### config.mk
export PLATFORM = asap7
export DESIGN_NAME = sr04_scan_ctrl
export DESIGN_NICKNAME = d
export VERILOG_FILES = /design/src/rtl/sr04_pkg.sv /design/src/rtl/sr04_cm_conv.sv /design/src/rtl/sr04_scan_ctrl.sv
export SDC_FILE = /design/constraint.sdc
export NUM_CORES = 1
export LEC_CHECK = 0
export ABC_AREA = 1
export BUFFER_PORTS_ARGS = -buffer_cell BUFx2_ASAP7_75t_R
export CAP_MARGIN = 40
export CORE_MARGIN = 1
export CORE_UTILIZATION = 60
export CORNER = TC
export CTS_CLUSTER_DIAMETER = 10
export CTS_CLUSTER_SIZE = 10
export DETAILED_ROUTE_END_ITERATION = 16
export GPL_TIMING_DRIVEN = 1
export HOLD_SLACK_MARGIN = 5.0
export MAX_ROUTING_LAYER = M5
export PLACE_DENSITY = 0.84
export RECOVER_POWER = 25
export SLEW_MARGIN = 20
export SYNTH_ARGS = -nofsm -noshare
export SYNTH_HDL_FRONTEND = slang
export SYNTH_HIERARCHICAL = 1
export SYNTH_MINIMUM_KEEP_SIZE = 0
export SYNTH_SLANG_ARGS = --single-unit
### constraint.sdc
# times in ps, capacitances in fF
create_clock -name clk_1m -period 960 [get_ports clk_1m]
set_input_delay 192 -clock clk_1m [delete_from_list [all_inputs] [get_ports clk_1m]]
set_output_delay 192 -clock clk_1m [all_outputs]
set_load 1 [all_outputs]
### src/rtl/sr04_pkg.sv
// Shared constants, FSM state type and channel-search helpers for the
// multi-channel HC-SR04 scan controller.
package sr04_pkg;

    localparam logic [1:0] ERR_OK     = 2'd0;
    localparam logic [1:0] ERR_NORISE = 2'd1;
    localparam logic [1:0] ERR_LONG   = 2'd2;

    // us -> cm: 1130 / 65536 approximates 1/58
    localparam int CM_RECIP = 1130;
    localparam int CM_SHIFT = 16;

    typedef enum logic [2:0] {
        ST_IDLE,
        ST_TRIG,
        ST_WAIT_RISE,
        ST_MEAS,
        ST_GAP
    } state_e;

    function automatic logic [2:0] lowest_set(input logic [7:0] m);
        logic [2:0] idx;
        idx = 3'd0;
        for (int i = 7; i >= 0; i--) begin
            if (m[i]) begin
                idx = 3'(i);
            end
        end
        return idx;
    endfunction

    // Returns {wrapped, channel}: the next set bit above cur, or the lowest
    // set bit with wrapped = 1 when nothing above cur remains.
    function automatic logic [3:0] next_set(input logic [7:0] m, input logic [2:0] cur);
        logic       found;
        logic [2:0] hi;
        found = 1'b0;
        hi    = cur;
        for (int i = 7; i >= 0; i--) begin
            if (m[i] && (3'(i) > cur)) begin
                found = 1'b1;
                hi    = 3'(i);
            end
        end
        return found ? {1'b0, hi} : {1'b1, lowest_set(m)};
    endfunction

endpackage

### src/rtl/sr04_cm_conv.sv
// Registered microsecond-to-centimetre conversion; the tag and the valid
// strobe travel alongside so the result fields stay aligned.
module sr04_cm_conv
    import sr04_pkg::*;
#(
    parameter int US_W  = 16,
    parameter int TAG_W = 5
) (
    input  logic             clk_1m,
    input  logic             rst,
    input  logic             in_valid,
    input  logic [US_W-1:0]  in_us,
    input  logic [TAG_W-1:0] in_tag,
    output logic             out_valid,
    output logic [US_W-1:0]  out_us,
    output logic [US_W-1:0]  out_cm,
    output logic [TAG_W-1:0] out_tag
);

    logic [31:0]      prod;
    logic             valid_q, valid_d;
    logic [US_W-1:0]  us_q, us_d;
    logic [US_W-1:0]  cm_q, cm_d;
    logic [TAG_W-1:0] tag_q, tag_d;

    assign prod = 32'(in_us) * 32'(CM_RECIP);

    always_comb begin
        valid_d = in_valid;
        us_d    = us_q;
        cm_d    = cm_q;
        tag_d   = tag_q;
        // Result fields hold their last value between strobes
        if (in_valid) begin
            us_d  = in_us;
            cm_d  = US_W'(prod >> CM_SHIFT);
            tag_d = in_tag;
        end
    end

    always_ff @(posedge clk_1m) begin
        if (rst) begin
            valid_q <= 1'b0;
            us_q    <= '0;
            cm_q    <= '0;
            tag_q   <= '0;
        end else begin
            valid_q <= valid_d;
            us_q    <= us_d;
            cm_q    <= cm_d;
            tag_q   <= tag_d;
        end
    end

    assign out_valid = valid_q;
    assign out_us    = us_q;
    assign out_cm    = cm_q;
    assign out_tag   = tag_q;

endmodule

### src/rtl/sr04_scan_ctrl.sv
// Round-robin HC-SR04 scanner: triggers each enabled sensor in turn, times
// the echo in 1 us cycles and publishes one converted result per ping.
module sr04_scan_ctrl
    import sr04_pkg::*;
#(
    parameter int CH_NUM      = 4,
    parameter int TRIG_US     = 10,
    parameter int RISE_TO_US  = 2000,
    parameter int ECHO_MAX_US = 25000,
    parameter int GAP_US      = 60000,
    parameter int US_W        = 16
) (
    input  logic              clk_1m,
    input  logic              rst,
    input  logic              en,
    input  logic              mode,
    input  logic              start,
    input  logic [CH_NUM-1:0] ch_mask,
    input  logic [CH_NUM-1:0] echo,
    output logic [CH_NUM-1:0] trig,
    output logic              busy,
    output logic              res_valid,
    output logic [2:0]        res_ch,
    output logic [US_W-1:0]   res_us,
    output logic [US_W-1:0]   res_cm,
    output logic [1:0]        res_err
);

    localparam logic [US_W-1:0] TRIG_LAST = US_W'(TRIG_US - 1);
    localparam logic [US_W-1:0] RISE_LAST = US_W'(RISE_TO_US - 1);
    localparam logic [US_W-1:0] ECHO_LAST = US_W'(ECHO_MAX_US - 1);
    localparam logic [US_W-1:0] ECHO_SAT  = US_W'(ECHO_MAX_US);
    localparam logic [US_W-1:0] GAP_LAST  = US_W'(GAP_US - 1);

    state_e            state_q, state_d;
    logic [US_W-1:0]   cnt_q, cnt_d;
    logic [2:0]        ch_q, ch_d;
    logic [CH_NUM-1:0] mask_q, mask_d;
    logic [CH_NUM-1:0] echo_s1_q, echo_s2_q;

    logic [7:0]        echo_pad;
    logic              echo_sel;
    logic [3:0]        nxt;
    logic              trig_on;
    logic              ev_valid;
    logic [US_W-1:0]   ev_us;
    logic [1:0]        ev_err;
    logic [4:0]        res_tag;

    assign echo_pad = 8'(echo_s2_q);
    assign echo_sel = echo_pad[ch_q];
    assign nxt      = next_set(8'(mask_q), ch_q);
    assign busy     = (state_q != ST_IDLE);
    // en gates trig directly so dropping it silences the sensor immediately
    assign trig_on  = (state_q == ST_TRIG) && en;

    for (genvar gi = 0; gi < CH_NUM; gi++) begin : g_trig
        assign trig[gi] = trig_on && (ch_q == 3'(gi));
    end

    always_comb begin
        state_d  = state_q;
        cnt_d    = cnt_q;
        ch_d     = ch_q;
        mask_d   = mask_q;
        ev_valid = 1'b0;
        ev_us    = '0;
        ev_err   = ERR_OK;
        case (state_q)
            ST_IDLE: begin
                cnt_d = '0;
                if (start && en && (ch_mask != '0)) begin
                    mask_d  = ch_mask;
                    ch_d    = lowest_set(8'(ch_mask));
                    state_d = ST_TRIG;
                end
            end
            ST_TRIG: begin
                if (!en) begin
                    cnt_d   = '0;
                    state_d = ST_IDLE;
                end else if (cnt_q == TRIG_LAST) begin
                    cnt_d   = '0;
                    state_d = ST_WAIT_RISE;
                end else begin
                    cnt_d = cnt_q + 1'b1;
                end
            end
            ST_WAIT_RISE: begin
                if (!en) begin
                    cnt_d   = '0;
                    state_d = ST_IDLE;
                end else if (echo_sel) begin
                    // the sample that revealed the rise is the first high microsecond
                    cnt_d   = US_W'(1);
                    state_d = ST_MEAS;
                end else if (cnt_q == RISE_LAST) begin
                    ev_valid = 1'b1;
                    ev_err   = ERR_NORISE;
                    cnt_d    = '0;
                    state_d  = ST_GAP;
                end else begin
                    cnt_d = cnt_q + 1'b1;
                end
            end
            ST_MEAS: begin
                if (!en) begin
                    cnt_d   = '0;
                    state_d = ST_IDLE;
                end else if (echo_sel) begin
                    if (cnt_q == ECHO_LAST) begin
                        ev_valid = 1'b1;
                        ev_us    = ECHO_SAT;
                        ev_err   = ERR_LONG;
                        cnt_d    = '0;
                        state_d  = ST_GAP;
                    end else begin
                        cnt_d = cnt_q + 1'b1;
                    end
                end else begin
                    ev_valid = 1'b1;
                    ev_us    = cnt_q;
                    cnt_d    = '0;
                    state_d  = ST_GAP;
                end
            end
            ST_GAP: begin
                if (cnt_q == GAP_LAST) begin
                    cnt_d = '0;
                    if (!en || (!mode && nxt[3])) begin
                        state_d = ST_IDLE;
                    end else begin
                        ch_d    = nxt[2:0];
                        state_d = ST_TRIG;
                    end
                end else begin
                    cnt_d = cnt_q + 1'b1;
                end
            end
            default: begin
                cnt_d   = '0;
                state_d = ST_IDLE;
            end
        endcase
    end

    always_ff @(posedge clk_1m) begin
        if (rst) begin
            state_q   <= ST_IDLE;
            cnt_q     <= '0;
            ch_q      <= 3'd0;
            mask_q    <= '0;
            echo_s1_q <= '0;
            echo_s2_q <= '0;
        end else begin
            state_q   <= state_d;
            cnt_q     <= cnt_d;
            ch_q      <= ch_d;
            mask_q    <= mask_d;
            echo_s1_q <= echo;
            echo_s2_q <= echo_s1_q;
        end
    end

    sr04_cm_conv #(
        .US_W  (US_W),
        .TAG_W (5)
    ) u_conv (
        .clk_1m    (clk_1m),
        .rst       (rst),
        .in_valid  (ev_valid),
        .in_us     (ev_us),
        .in_tag    ({ev_err, ch_q}),
        .out_valid (res_valid),
        .out_us    (res_us),
        .out_cm    (res_cm),
        .out_tag   (res_tag)
    );

    assign res_err = res_tag[4:3];
    assign res_ch  = res_tag[2:0];

endmodule

==> Yosys cells after proc, flatten, opt, wreduce, memory -nomap -nowiden <==
Index checks and enable logic that the tools add are counted.
{ "totals": {"out_inout_bits": 43, "latchBits": 0, "wordCells": 117, "register_bits": 67, "mem_bits_ro": 0, "n_memories": 0, "ram_bits": 0} }
{ "op_classes": {"muxes": 61, "n_lt_le_gt_ge": 4, "addsub": 1, "div_mod_pow": 0, "bitwise": 0, "eq_ne": 18, "shift": 0, "n_mul": 1, "reduce_logical": 22} }
{ "op_table": {"columns": ["cell", "n"], "rows": [
  ["$mux 16", 12],
  ["$mux 3", 22],
  ["$pmux 16 s4", 1],
  ["$mul 16x10->26 const B", 1],
  ["$add 16x1->16 const B", 1],
  ["$eq 16x11->1 const B", 1],
  ["$eq 16x15->1 const B", 1],
  ["$eq 16x16->1 const B", 1],
  ["$eq 16x4->1 const B", 1],
  ["$mux 15", 1],
  ["$pmux 3 s5", 1],
  ["$mux 1", 14],
  ["$eq 3x2->1 const B", 4],
  ["$logic_and 1x1->1", 11],
  ["$mux 2", 5],
  ["$reduce_and 5->1", 2],
  ["$ne 4x4->1 const B", 2],
  ["$eq 3x1->1 const B", 2],
  ["$gt 2x3->1 const A", 2],
  ["$logic_not 3->1", 2],
  ["$ne 2x2->1 const B", 3],
  ["$pmux 3 s2", 1],
  ["$ne 5x5->1 const B", 1],
  ["$lt 3x4->1 const B", 1],
  ["13 further kinds", 14]
]} }

==> Logic depth before layout (Yosys ltp) <==
Gate-level depths: netlist (run 1).
{ "depth": {"depth_word": 11, "ltp_mapped": 27, "mapped_depth_nobuf": 25} }

==> Cells and area by module <==
Netlist (run 1), hierarchy kept.
{ "by_module_without_submodules": {"columns": ["mod", "area_per_inst_um2", "cells_per_inst", "n_inst", "seq_area_each_um2"], "rows": [
  ["sr04_cm_conv", 64.458, 568, 1, 9.623],
  ["sr04_scan_ctrl", 34.394, 305, 1, 9.623]
]} }

==> Worst setup path before layout (run 1) <==
OpenSTA, ideal clock, no wires.
{ "synth_path": {"path_type": "input-to-reg", "startpoint": "input en", "endpoint": "register u_conv.cm_q[10] (netlist: u_conv/out_cm[10])", "t_arrival_ps": 805.9, "slack_ps": 133.5, "required_time_ps": 939.4, "path_buffers": 2, "path_stages": 22, "path_cell_list": "INVx1 > NOR2x1 > NAND2x1 > AO21x1 > BUFx2 > NOR2x1 > BUFx2 > XOR2x2 > XNOR2x2 > FAx1 > FAx1 > INVx1 > FAx1 > XOR2x2 > AND2x2 > AND3x1 > INVx1 > OAI21x1 > AO21x1 > AND2x2 > OAI21x1 > AOI21x1"} }
{ "synth_between": {"elab_chain_len": 3, "elab_cells_between_ends": 6, "classes_between": "1 x mul; 5 x mux"} }
{ "synth_lines": {"columns": ["item", "line", "text"], "rows": [
  ["start, declared", "sr04_scan_ctrl.sv:15", "input logic en,"],
  ["$mux 16", "sr04_scan_ctrl.sv:107", "if (!en) begin"],
  ["$mux 16", "sr04_scan_ctrl.sv:69", "case (state_q)"],
  ["net ev_us[7]", "sr04_scan_ctrl.sv:46", "logic [US_W-1:0] ev_us;"],
  ["$mul 16x10->26", "sr04_cm_conv.sv:26", "assign prod = 32'(in_us) * 32'(CM_RECIP);"],
  ["end signal, assigned", "sr04_cm_conv.sv:50", "cm_q <= cm_d;"],
  ["end, declared", "sr04_cm_conv.sv:23", "logic [US_W-1:0] cm_q, cm_d;"]
]} }
The timed path passes the listed nets, and every way through them passes these cells.
A chain may end at the register's enable or synchronous reset.

==> Worst setup path in the final report (run 1) <==
{ "layout_path": {"startpoint": "input en", "endpoint": "register u_conv.cm_q[4] (netlist: u_conv/out_cm[4])"} }
Same word-level chain as after synthesis.

==> metrics.md, run 1 <==
| Metric | Value |
|---|---|
| Post-DP HPWL | 1430 um |
| CTS sink cnt | 66 |
| GR Overflow Total | 0 |
| Sequential fraction of the synthesis area | 0.195 |
| DR pass1 iterations | 3 |
| Most frequent cells in the layout | INVx1 (152), NOR2x1 (93), NAND2x1 (89) |
| Worst setup path category | in -> reg |
| CTS buffer count | 9 |
| Critical Path Fanout Max | 11 |
| Post-synth cell types | 40 |
| N_diodes | 0 |
| Xor and xnor fraction of the mapped netlist area | 0.114 |
| Hold-fix buffers, CTS | 0 |
| RSZ-0062 raised after global routing | false |
| Cell Area, Synth | 98.9 um2 |
| Clock Skew | 4.21 ps |
| Yosys top cell area share | 0.195 |
| Leak | 106 nW |
| Peak VDD IR | 0.640 mV |
| Main combinational cell family by area after synthesis | simple AND/OR/NAND/NOR gates |
| IO Count | 56 |
| Hold Startpoint | echo_s1_q[1] |
| Detail Route Antenna Nets | 0 |
| Routed wire per std cell | 1.67 um |
| Pwr dens | 1630 nW/um2 |
| Critical path's largest stage delay | 69 ps |
| Syn_area_per_cell | 0.113 um2 |
| Worst R2R Setup Slack | 157 ps |
| Clock root cell | BUFx4 |
| Final Wtd Congestion | 0.653 |
| Worst Hold Class | reg -> reg |
| Critical path capture point type | flop |
| R2R Path End | u_conv/out_cm[9] |
| First-pass GRT wire length | 2890 um |
| Setup violators final | 0 |
| Post-synthesis instance total | 873 |
| Critical Path RT | 1009 ps |
| DIE HEIGHT | 14.8 um |
| Largest net degree at the start of global routing | 39 |
| Hold Crit Depth | 1 |
| Commonest non-fill, non-tap cell in the layout | INVx1 |
| R2R Path Start | cnt_q[6] |
| DRT Wirelength | 1690 um |
| TNS Setup | 0 ps |
| Post-synthesis simple-gate area fraction | 0.297 |
| Slew HR | 0.408 |
| Achievable Freq | 1200 MHz |
| Number of remaining DRC errors | 0 |
| H-tree depth | 3 |
| PortBufs | 50 |
| Overall Global Routing Usage | 0.126 |
| Most numerous cell on the critical path | INVx1 |
| Area delta synth->final | 5.84% |
| Hold path endpoint | echo_s2_q[1] |
| Core region area | 162 um2 |
| Final Critical Period | 836 ps |
| Status | completed |
| Tcrit/Tclk final | 0.871 |
| CTS max path bufs | 2 |
| Core Rows | 47 |
| Slew Viols, Final | 0 |
| Finished layout cell area | 105 um2 |
| Final Total Pwr | 170 uW |
| Starting Density | 0.609 |
| Arr. time, crit path | 885 ps |
| Later-pin clock latency in the skew report | 64 ps |
| Vias in the first global route | 6397 |
| Routed vias | 6667 |
| Post-CTS resize count | 0 |
| Final Hold Viols | 0 |
| Cells along the critical path | BUFx2 -> INVx1 -> NOR2x1 -> NAND2x1 -> INVx1 -> AND3x1 -> XOR2x2 -> XNOR2x2 -> FAx1 -> FAx1 -> INVx1 -> FAx1 -> XOR2x2 -> AND2x2 -> AND3x1 -> INVx1 -> OAI21x1 -> AOI21x1 -> OAI21x1 -> XOR2x2 -> AOI21x1 |
| Vias per cell | 6.59 |
| DIE AREA | 220 um2 |
| Largest cells by area after synthesis | DFFHQNx1 (19%), XOR2x2 (9.2%), NOR2x1 (8.2%), NAND2x1 (7.9%), FAx1 (7.0%) |
| #FFs+latches synth | 66 |
| Layout cell share with drive strength beyond 1 | 0.307 |
| Worst setup SP type | input port |
| Utilization after layout | 0.644 |
| Detailed Route Iter0 Violations | 87 |
| Nets | 960 |
| Clk slew on worst S/H paths | 23 ps |
| Adder-Cell Fraction of Synth Area | 0.0702 |
| Slowest-stage cell, CP | FAx1 |
| Dpl cells | 996 |
| Tightest Pin Transition | 190 ps |
| Synth warnings | 33 |
| Max_cap viols | 0 |
| Post-synthesis compound-gate area fraction | 0.216 |
| Post-Layout Cell Count | 1012 |
| Synth area leader | DFFHQNx1 |
| CTS tree | built |
| Die width | 14.8 um |
| Buffers inserted during post-CTS setup optimization | 0 |
| Worst Reg-to-Reg Cells | 25 |
| Placed cell area | 103 um2 |
[cell type report]
| cell class | instances | area, um2 |
|---|---|---|
| fill | 877 | 57.8 |
| sequential | 66 | 19.2 |
| clock inverter | 5 | 0.467 |
| multi-input combinational | 608 | 68.9 |
| tie | 6 | 0.262 |
| clock buffer | 11 | 1.11 |
| tap | 94 | 2.74 |
| timing repair buffer | 62 | 4.69 |
| inverter | 160 | 7.22 |
[synthesized netlist by cell type (all sizes together)]
cell type,count
AND2,40
AND3,30
AND4,11
AO21,41
AOI21,52
AOI211,3
AOI221,1
BUF,37
DFFHQN,66
FA,34
INV,160
NAND2,98
NAND3,11
NOR2,97
NOR3,7
OA21,54
OA211,8
OAI21,37
OAI22,1
OR2,5
OR3,7
OR5,1
TIELO,2
XNOR2,11
XOR2,59
[registers in the layout, indices dropped and copies added, names as in the netlist]
signal	cells
echo_s2_q	4
echo_s1_q	4
mask_q	4
u_conv/out_cm	11
cnt_q	16
u_conv/out_tag	5
u_conv/out_us	16
ch_q	2
state_q	3
u_conv/out_valid	1
[worst max-delay path: cells and delay by family]
family / cells / cell delay, ps
compound gates: 4 / 69
xor+xnor: 4 / 171
fa+ha+maj: 3 / 187
buf+inv: 5 / 106
simple gates: 5 / 154
[worst max path at each step]
stage / start / end
after floorplan: en / u_conv/out_cm[10]
after global placement: en / u_conv/out_cm[4]
after detailed placement: en / u_conv/out_cm[4]
after CTS: en / u_conv/out_cm[4]
after global routing: en / u_conv/out_cm[7]
final: en / u_conv/out_cm[4]
[per-stage QoR]
| stage | hold slack (ps) | worst slack (ps) |
|---|---|---|
| 6_report | 47.8 | 124 |
| 5_1_grt | 49.3 | 94.3 |
| 4_1_cts | 47.6 | 129 |
| 3_5_place_dp | 49.4 | 57.0 |
| 3_3_place_gp | 49.1 | 63.0 |
| 2_1_floorplan | 48.9 | 133 |
[metal layers]
metal  part of all wire  GRT usage  vias to the layer above  wire (um)
M5                0.024     0.0238                        0         40
M7                    0          -                        -          0
M3                 0.55      0.217                      287        931
M1                    -          -                     2720          -
M2                 0.37      0.207                     3612        621
M6                    0          -                        0          0
M4                0.058     0.0190                       48         99
[cell families (layout without fill, tap and decap cells)]
kind of cell	after synthesis	after routing
buffers and inverters	197	238
AO/OA/AOI/OAI	197	197
XOR/XNOR	70	70
flip-flops	66	66
other	2	6
AND/OR/NAND/NOR	307	307
adder cells (fa/ha/maj)	34	34
[where the power goes]
| part | internal (mW) | leakage (nW) | switching [mW] |
|---|---|---|---|
| sequential | 0.0845 | 14.5 | 0.00300 |
| clock | 0.0226 | 1.84 | 0.0328 |
| combinational | 0.0108 | 90.1 | 0.0165 |
Note: power is estimated with default switching activity, not from simulation.
==> run 2, diff against run 1 <==
Settings changed: CORE_UTILIZATION 60 to 55, PLACE_DENSITY 0.84 to unset, PLACE_DENSITY_LB_ADDON set to 0.2.
==> run 2 against run 1 <==
Worst hold slack improved by 0.93 ps. Largest cell class unchanged. Total power increased by 2.5%. Via count decreased by 0.60%. Non-clock buffer count increased by 1. Global-route usage decreased by 0.65 points. Critical endpoint is now u_conv/out_cm[2]. Cell count increased by 0.49%. Sequential power about the same. Highest routed layer unchanged.
==> metrics.md, run 2 (synthesis gave the netlist of run 1 again) <==
| Metric | Value |
|---|---|
| DIE AREA | 237 um2 (+7.8%) |
| TNS Setup | 0 ps (unchanged) |
| Status | completed |
| Critical path capture point type | flop |
| Routed wire per std cell | 1.71 um (+2.4%) |
| Post-CTS resize count | 0 (unchanged) |
| Achievable Freq | 1200 MHz (+0.66%) |
| Area delta synth->final | 6.55% |
| GR Overflow Total | 0 (unchanged) |
| Most frequent cells in the layout | INVx1 (152), NOR2x1 (93), NAND2x1 (89) |
| Detailed Route Iter0 Violations | 106 (+22%) |
| Setup violators final | 0 (unchanged) |
| CTS max path bufs | 2 (unchanged) |
| IO Count | 56 (unchanged) |
| Nets | 961 (+0.10%) |
| Tcrit/Tclk final | 0.865 (-0.00571) |
| WL M2 | 674 um (+8.5%) |
| Detail Route Antenna Nets | 0 (unchanged) |
| Buffers inserted during post-CTS setup optimization | 0 (unchanged) |
| PortBufs | 50 (unchanged) |
| Worst Hold Class | reg -> reg |
| Vias per cell | 6.52 (-1.1%) |
| N_diodes | 0 (unchanged) |
| First-pass GRT wire length | 2920 um (+0.93%) |
| RSZ-0062 raised after global routing | false |
| H-tree depth | 3 (unchanged) |
| Cells along the critical path | BUFx2 -> INVx1 -> NOR2x1 -> NAND2x1 -> AO21x1 -> NOR2x1 -> INVx1 -> BUFx3 -> XOR2x2 -> XNOR2x2 -> FAx1 -> INVx1 -> FAx1 -> NOR2x1 -> NOR2x1 -> INVx1 -> AOI21x1 -> AND2x2 -> AOI21x1 -> OAI21x1 -> AO21x1 -> XOR2x2 -> OA21x2 |
| DRT Wirelength | 1740 um (+3.0%) |
| Worst setup SP type | input port |
| Overall Global Routing Usage | 0.120 (-0.00652) |
| Final Wtd Congestion | 0.614 (-6.0%) |
| Critical path's largest stage delay | 70 ps (about the same) |
| Slew Viols, Final | 0 (unchanged) |
| Clock root cell | BUFx4 |
| CTS buffer count | 9 (unchanged) |
| DR pass1 iterations | 4 (+1) |
| Starting Density | 0.560 (-0.0485) |
| Utilization after layout | 0.597 (-0.0473) |
| Leak | 107 nW (+0.31%) |
| Max_cap viols | 0 (unchanged) |
| Pwr dens | 1660 nW/um2 (+1.8%) |
| Tightest Pin Transition | 185 ps (-4.54 ps) |
| Commonest non-fill, non-tap cell in the layout | INVx1 |
| DIE HEIGHT | 15.4 um (+3.8%) |
| Critical Path Fanout Max | 7 (-4) |
| Clk slew on worst S/H paths | 29 ps (+6 ps) |
| Number of remaining DRC errors | 0 (unchanged) |
| Critical Path RT | 1015 ps (+6 ps) |
| CTS sink cnt | 66 (unchanged) |
| Core region area | 176 um2 (+8.7%) |
| Final Hold Viols | 0 (unchanged) |
| CTS tree | built |
| Routed vias | 6627 (-0.60%) |
| Fillers | 1043 (+19%) |
| Core Rows | 49 (+4.3%) |
| Final Critical Period | 830 ps (-5.48 ps) |
| Worst setup path category | in -> reg |
| Slew HR | 0.422 (+0.0142) |
| Slowest-stage cell, CP | FAx1 |
| Largest net degree at the start of global routing | 25 (-36%) |
| Clock Skew | 5.43 ps (+1.22 ps) |
| M4 wire len | 90 um (-9.1%) |
| M3 wire length | 935 um (+0.43%) |
| Later-pin clock latency in the skew report | 67 ps (+2 ps) |
| Arr. time, crit path | 885 ps (about the same) |
| Layout cell share with drive strength beyond 1 | 0.308 (+0.000754) |
| Post-DP HPWL | 1450 um (+0.72%) |
| Die width | 15.4 um (+3.8%) |
| Hold-fix buffers, CTS | 0 (unchanged) |
| Peak VDD IR | 0.723 mV (+13%) |
| Vias in the first global route | 6406 (+0.14%) |
## run 2: where the power goes
part / internal, mW / switching (mW) / leakage [nW]
Combinational: 0.0108 / 0.0165 / 90.3
Clock: 0.0216 / 0.0380 / 1.98
Sequential: 0.0844 / 0.00305 / 14.5
Total: 0.117 / 0.0575 / 107
## run 2: per-stage QoR
stage	area (um2)	hold WS, ps	cells	setup WS, ps	power (mW)
floorplan	99.0	48.9	877	133	0.116
finish	105	48.7	1017	130	0.174
global route	105	50.1	1017	96.0	0.180
CTS	105	49.0	1017	128	0.175
global placement	103	49.1	1001	55.3	0.118
detailed placement	103	49.6	1001	52.9	0.118
## run 2: worst paths after layout
path | startpoint | endpoint | slack (ps) | cells past startpoint
worst max-delay path | en | u_conv/out_cm[2] | 130 | 23
worst min-delay path | echo_s1_q[2] | echo_s2_q[2] | 49 | 1
worst max register to register | cnt_q[6] | u_conv/out_cm[2] | 157 | 24
worst min register to register | echo_s1_q[2] | echo_s2_q[2] | 49 | 1
## run 2: worst max-delay path, delay by kind of cell
kind / cells / cell delay [ps]
AOI/OAI and AO/OA: 6 / 144
xor gates and xnor gates: 3 / 102
and+or+nand+nor: 6 / 192
buffers and inverters: 6 / 139
adders and majority gates: 2 / 111
## run 2: metal layers
metal  share of wire  global-route usage
M3              0.54               0.201
M2              0.39               0.201
M4             0.052              0.0186
M7                 0                   -
M6                 0                   -
M5             0.024              0.0224
## run 2: final cells by class
cell class                      instances  area (um2)  share of cell area
Clock inverter                          7        1.15              0.0109
Multi-Input combinational cell        608        68.9               0.654
Tap cell                               98        2.86              0.0271
Tie cell                                6       0.262             0.00249
Inverter                              160        7.22              0.0685
Sequential cell                        66        19.2               0.183
Clock buffer                            9       0.919             0.00872
Timing Repair Buffer                   63        4.78              0.0454
==> run 3, diff against run 2 <==
Settings changed: RECOVER_POWER 25 to 100.
==> run 3 against run 2 <==
Final area down 0.29%. Cell count unchanged. Routed wire length down 0.23%. Critical path type unchanged. First-iteration DRC count down 2.8%. Highest routed layer unchanged.
==> metrics.md, run 3 (synthesis gave the netlist of run 1 again) <==
| Metric | Value |
|---|---|
| Worst R2R Setup Slack | 138 ps (-19 ps) |
| Hold-fix buffers, CTS | 0 (unchanged) |
| Later-pin clock latency in the skew report | 66 ps (about the same) |
| Tightest Pin Transition | 186 ps (+1.39 ps) |
| N_diodes | 0 (unchanged) |
| Vias in the first global route | 6406 (unchanged) |
| Hold Startpoint | echo_s1_q[2] |
| Pwr dens | 1650 nW/um2 (-0.24%) |
| Final Wtd Congestion | 0.614 (unchanged) |
| Critical Path RT | 1012 ps (-3 ps) |
| RSZ-0062 raised after global routing | false |
| Number of remaining DRC errors | 0 (unchanged) |
| Slew Viols, Final | 0 (unchanged) |
| Worst Reg-to-Reg Cells | 23 (-4.2%) |
| CTS tree | built |
| Critical Path Fanout Max | 11 (+4) |
| Sw power | 56.9 uW (-1.0%) |
| DIE HEIGHT | 15.4 um (unchanged) |
| Overall Global Routing Usage | 0.120 (unchanged) |
| Final Hold Viols | 0 (unchanged) |
| First-pass GRT wire length | 2920 um (unchanged) |
| Worst setup path category | in -> reg |
| Post-Layout Cell Count | 1017 (unchanged) |
| Worst setup SP type | input port |
| M4 wire len | 88 um (-2.2%) |
| Utilization after layout | 0.595 (-0.00174) |
| DRT Wirelength | 1740 um (-0.23%) |
| Detailed Route Iter0 Violations | 103 (-2.8%) |
| Sw Ratio | 0.328 (-0.00166) |
| GR Overflow Total | 0 (unchanged) |
| H-tree depth | 3 (unchanged) |
| Most frequent cells in the layout | INVx1 (153), NOR2x1 (93), NAND2x1 (91) |
| Arr. time, crit path | 896 ps (+11 ps) |
| Achievable Freq | 1180 MHz (-1.7%) |
| Die width | 15.4 um (unchanged) |
| Hold Crit Depth | 1 (unchanged) |
| WL M2 | 677 um (+0.45%) |
| Buffers inserted during post-CTS setup optimization | 0 (unchanged) |
| Clk slew on worst S/H paths | 28 ps (about the same) |
| Starting Density | 0.560 (unchanged) |
| Final Critical Period | 844 ps (+14.0 ps) |
| Clock Skew | 5.14 ps (-0.290 ps) |
| Clock root cell | BUFx4 |
| Nets | 961 (unchanged) |
| Vias per cell | 6.49 (-0.36%) |
| Post-DP HPWL | 1450 um (unchanged) |
| Detail Route Antenna Nets | 0 (unchanged) |
| Core region area | 176 um2 (unchanged) |
| Largest net degree at the start of global routing | 25 (unchanged) |
| R2R Path End | u_conv/out_cm[9] |
| Core Rows | 49 (unchanged) |
| Max_cap viols | 0 (unchanged) |
| Routed wire per std cell | 1.71 um (-0.23%) |
| Int Pwr | 117 uW (-0.28%) |
| Worst Hold Class | reg -> reg |
| Slew HR | 0.417 (-0.00436) |
| Routed vias | 6603 (-0.36%) |
| Post-CTS resize count | 0 (unchanged) |
| Tcrit/Tclk final | 0.880 (+0.0145) |
| Critical path capture point type | flop |
| Status | completed |
| Peak VDD IR | 0.723 mV (about the same) |
| Area delta synth->final | 6.24% |
| R2R Path Start | ch_q[0] |
| CTS buffer count | 9 (unchanged) |
| Reg power frac | 0.503 (+0.002) |
| Commonest non-fill, non-tap cell in the layout | INVx1 |
| Hold path endpoint | echo_s2_q[2] |
| DR pass1 iterations | 4 (unchanged) |
| CTS max path bufs | 2 (unchanged) |
| IO Count | 56 (unchanged) |
| Comb power frac | 0.154 (-0.003) |
| Leak | 106 nW (-0.45%) |
| Clock power frac | 0.344 (+0.002) |
| DIE AREA | 237 um2 (unchanged) |
| CTS sink cnt | 66 (unchanged) |
| PortBufs | 50 (unchanged) |
| Setup violators final | 0 (unchanged) |
| M3 wire length | 929 um (-0.64%) |
| Dpl cells | 1001 (unchanged) |
| Layout cell share with drive strength beyond 1 | 0.303 (-0.00544) |
| TNS Setup | 0 ps (unchanged) |
==> run 3: cell types whose count changed in the layout (fill, tap and decap cells not counted) <==
cell / delta
BUFx2: +2
BUFx3: -2
NAND2x1: +2
NAND2x2: -2
AND3x1: +1
AND3x2: -1
INVx1: +1
INVx2: -1
NAND3x1: +1
NAND3x2: -1
==> run 3: worst max-delay path by stage <==
stage / start / end / slack, ps / depth (start not counted)
finish: en / u_conv/out_cm[9] / 116 / 24
global route: en / u_conv/out_cm[9] / 77 / 24
CTS: en / u_conv/out_cm[2] / 128 / 23
detailed placement: en / u_conv/out_cm[2] / 53 / 23
global placement: en / u_conv/out_cm[2] / 55 / 23
floorplan: en / u_conv/out_cm[10] / 133 / 22
==> run 3: power groups by stage <==
stage,registers (mW),clock network [mW],logic [mW]
after global placement,0.0910,0,0.0274
final,0.0873,0.0596,0.0267
after CTS,0.0874,0.0603,0.0275
after global routing,0.0874,0.0631,0.0281
after floorplan,0.0894,0,0.0263
after detailed placement,0.0910,0,0.0274
==> run 3: through the flow <==
stage | hold WS, ps | setup slack (ps) | power [mW] | instance area, um2
after CTS | 49.0 | 128 | 0.175 | 105
after detailed placement | 49.6 | 52.9 | 0.118 | 103
after global placement | 49.1 | 55.3 | 0.118 | 103
final | 48.8 | 116 | 0.174 | 105
after floorplan | 48.9 | 133 | 0.116 | 99.0
after global routing | 50.1 | 77.2 | 0.179 | 105
==> run 3: area by class of cell <==
type / count / area [um2]
Fill cell: 1049 / 71.4
Multi-Input combinational cell: 608 / 68.6
Sequential cell: 66 / 19.2
Inverter: 160 / 7.20
Timing Repair Buffer: 63 / 4.75
Tap cell: 98 / 2.86
Clock inverter: 7 / 1.15
Clock buffer: 9 / 0.919
Tie cell: 6 / 0.262
==> run 3: worst max-delay path: stages <==
cell	delay (ps)
BUFx2	21
INVx1	15
NOR2x1	16
NAND2x1	17
INVx1	40
AND3x1	61
INVx1	53
FAx1	68
INVx1	22
FAx1	58
FAx1	72
NOR2x1	26
AND2x2	27
INVx1	13
AND2x2	27
INVx1	16
NOR2x1	25
AND2x2	30
INVx1	11
NOR3x1	17
OAI21x1	19
NAND2x1	16
AOI21x1	12
AOI21x1	15
==> run 3: layer usage <==
metal,global-route usage,vias to the layer above,share of wire
M2,0.201,3615,0.39
M7,-,-,0
M4,0.0186,50,0.051
M1,-,2720,-
M3,0.201,218,0.53
M5,0.0224,0,0.025
M6,-,0,0
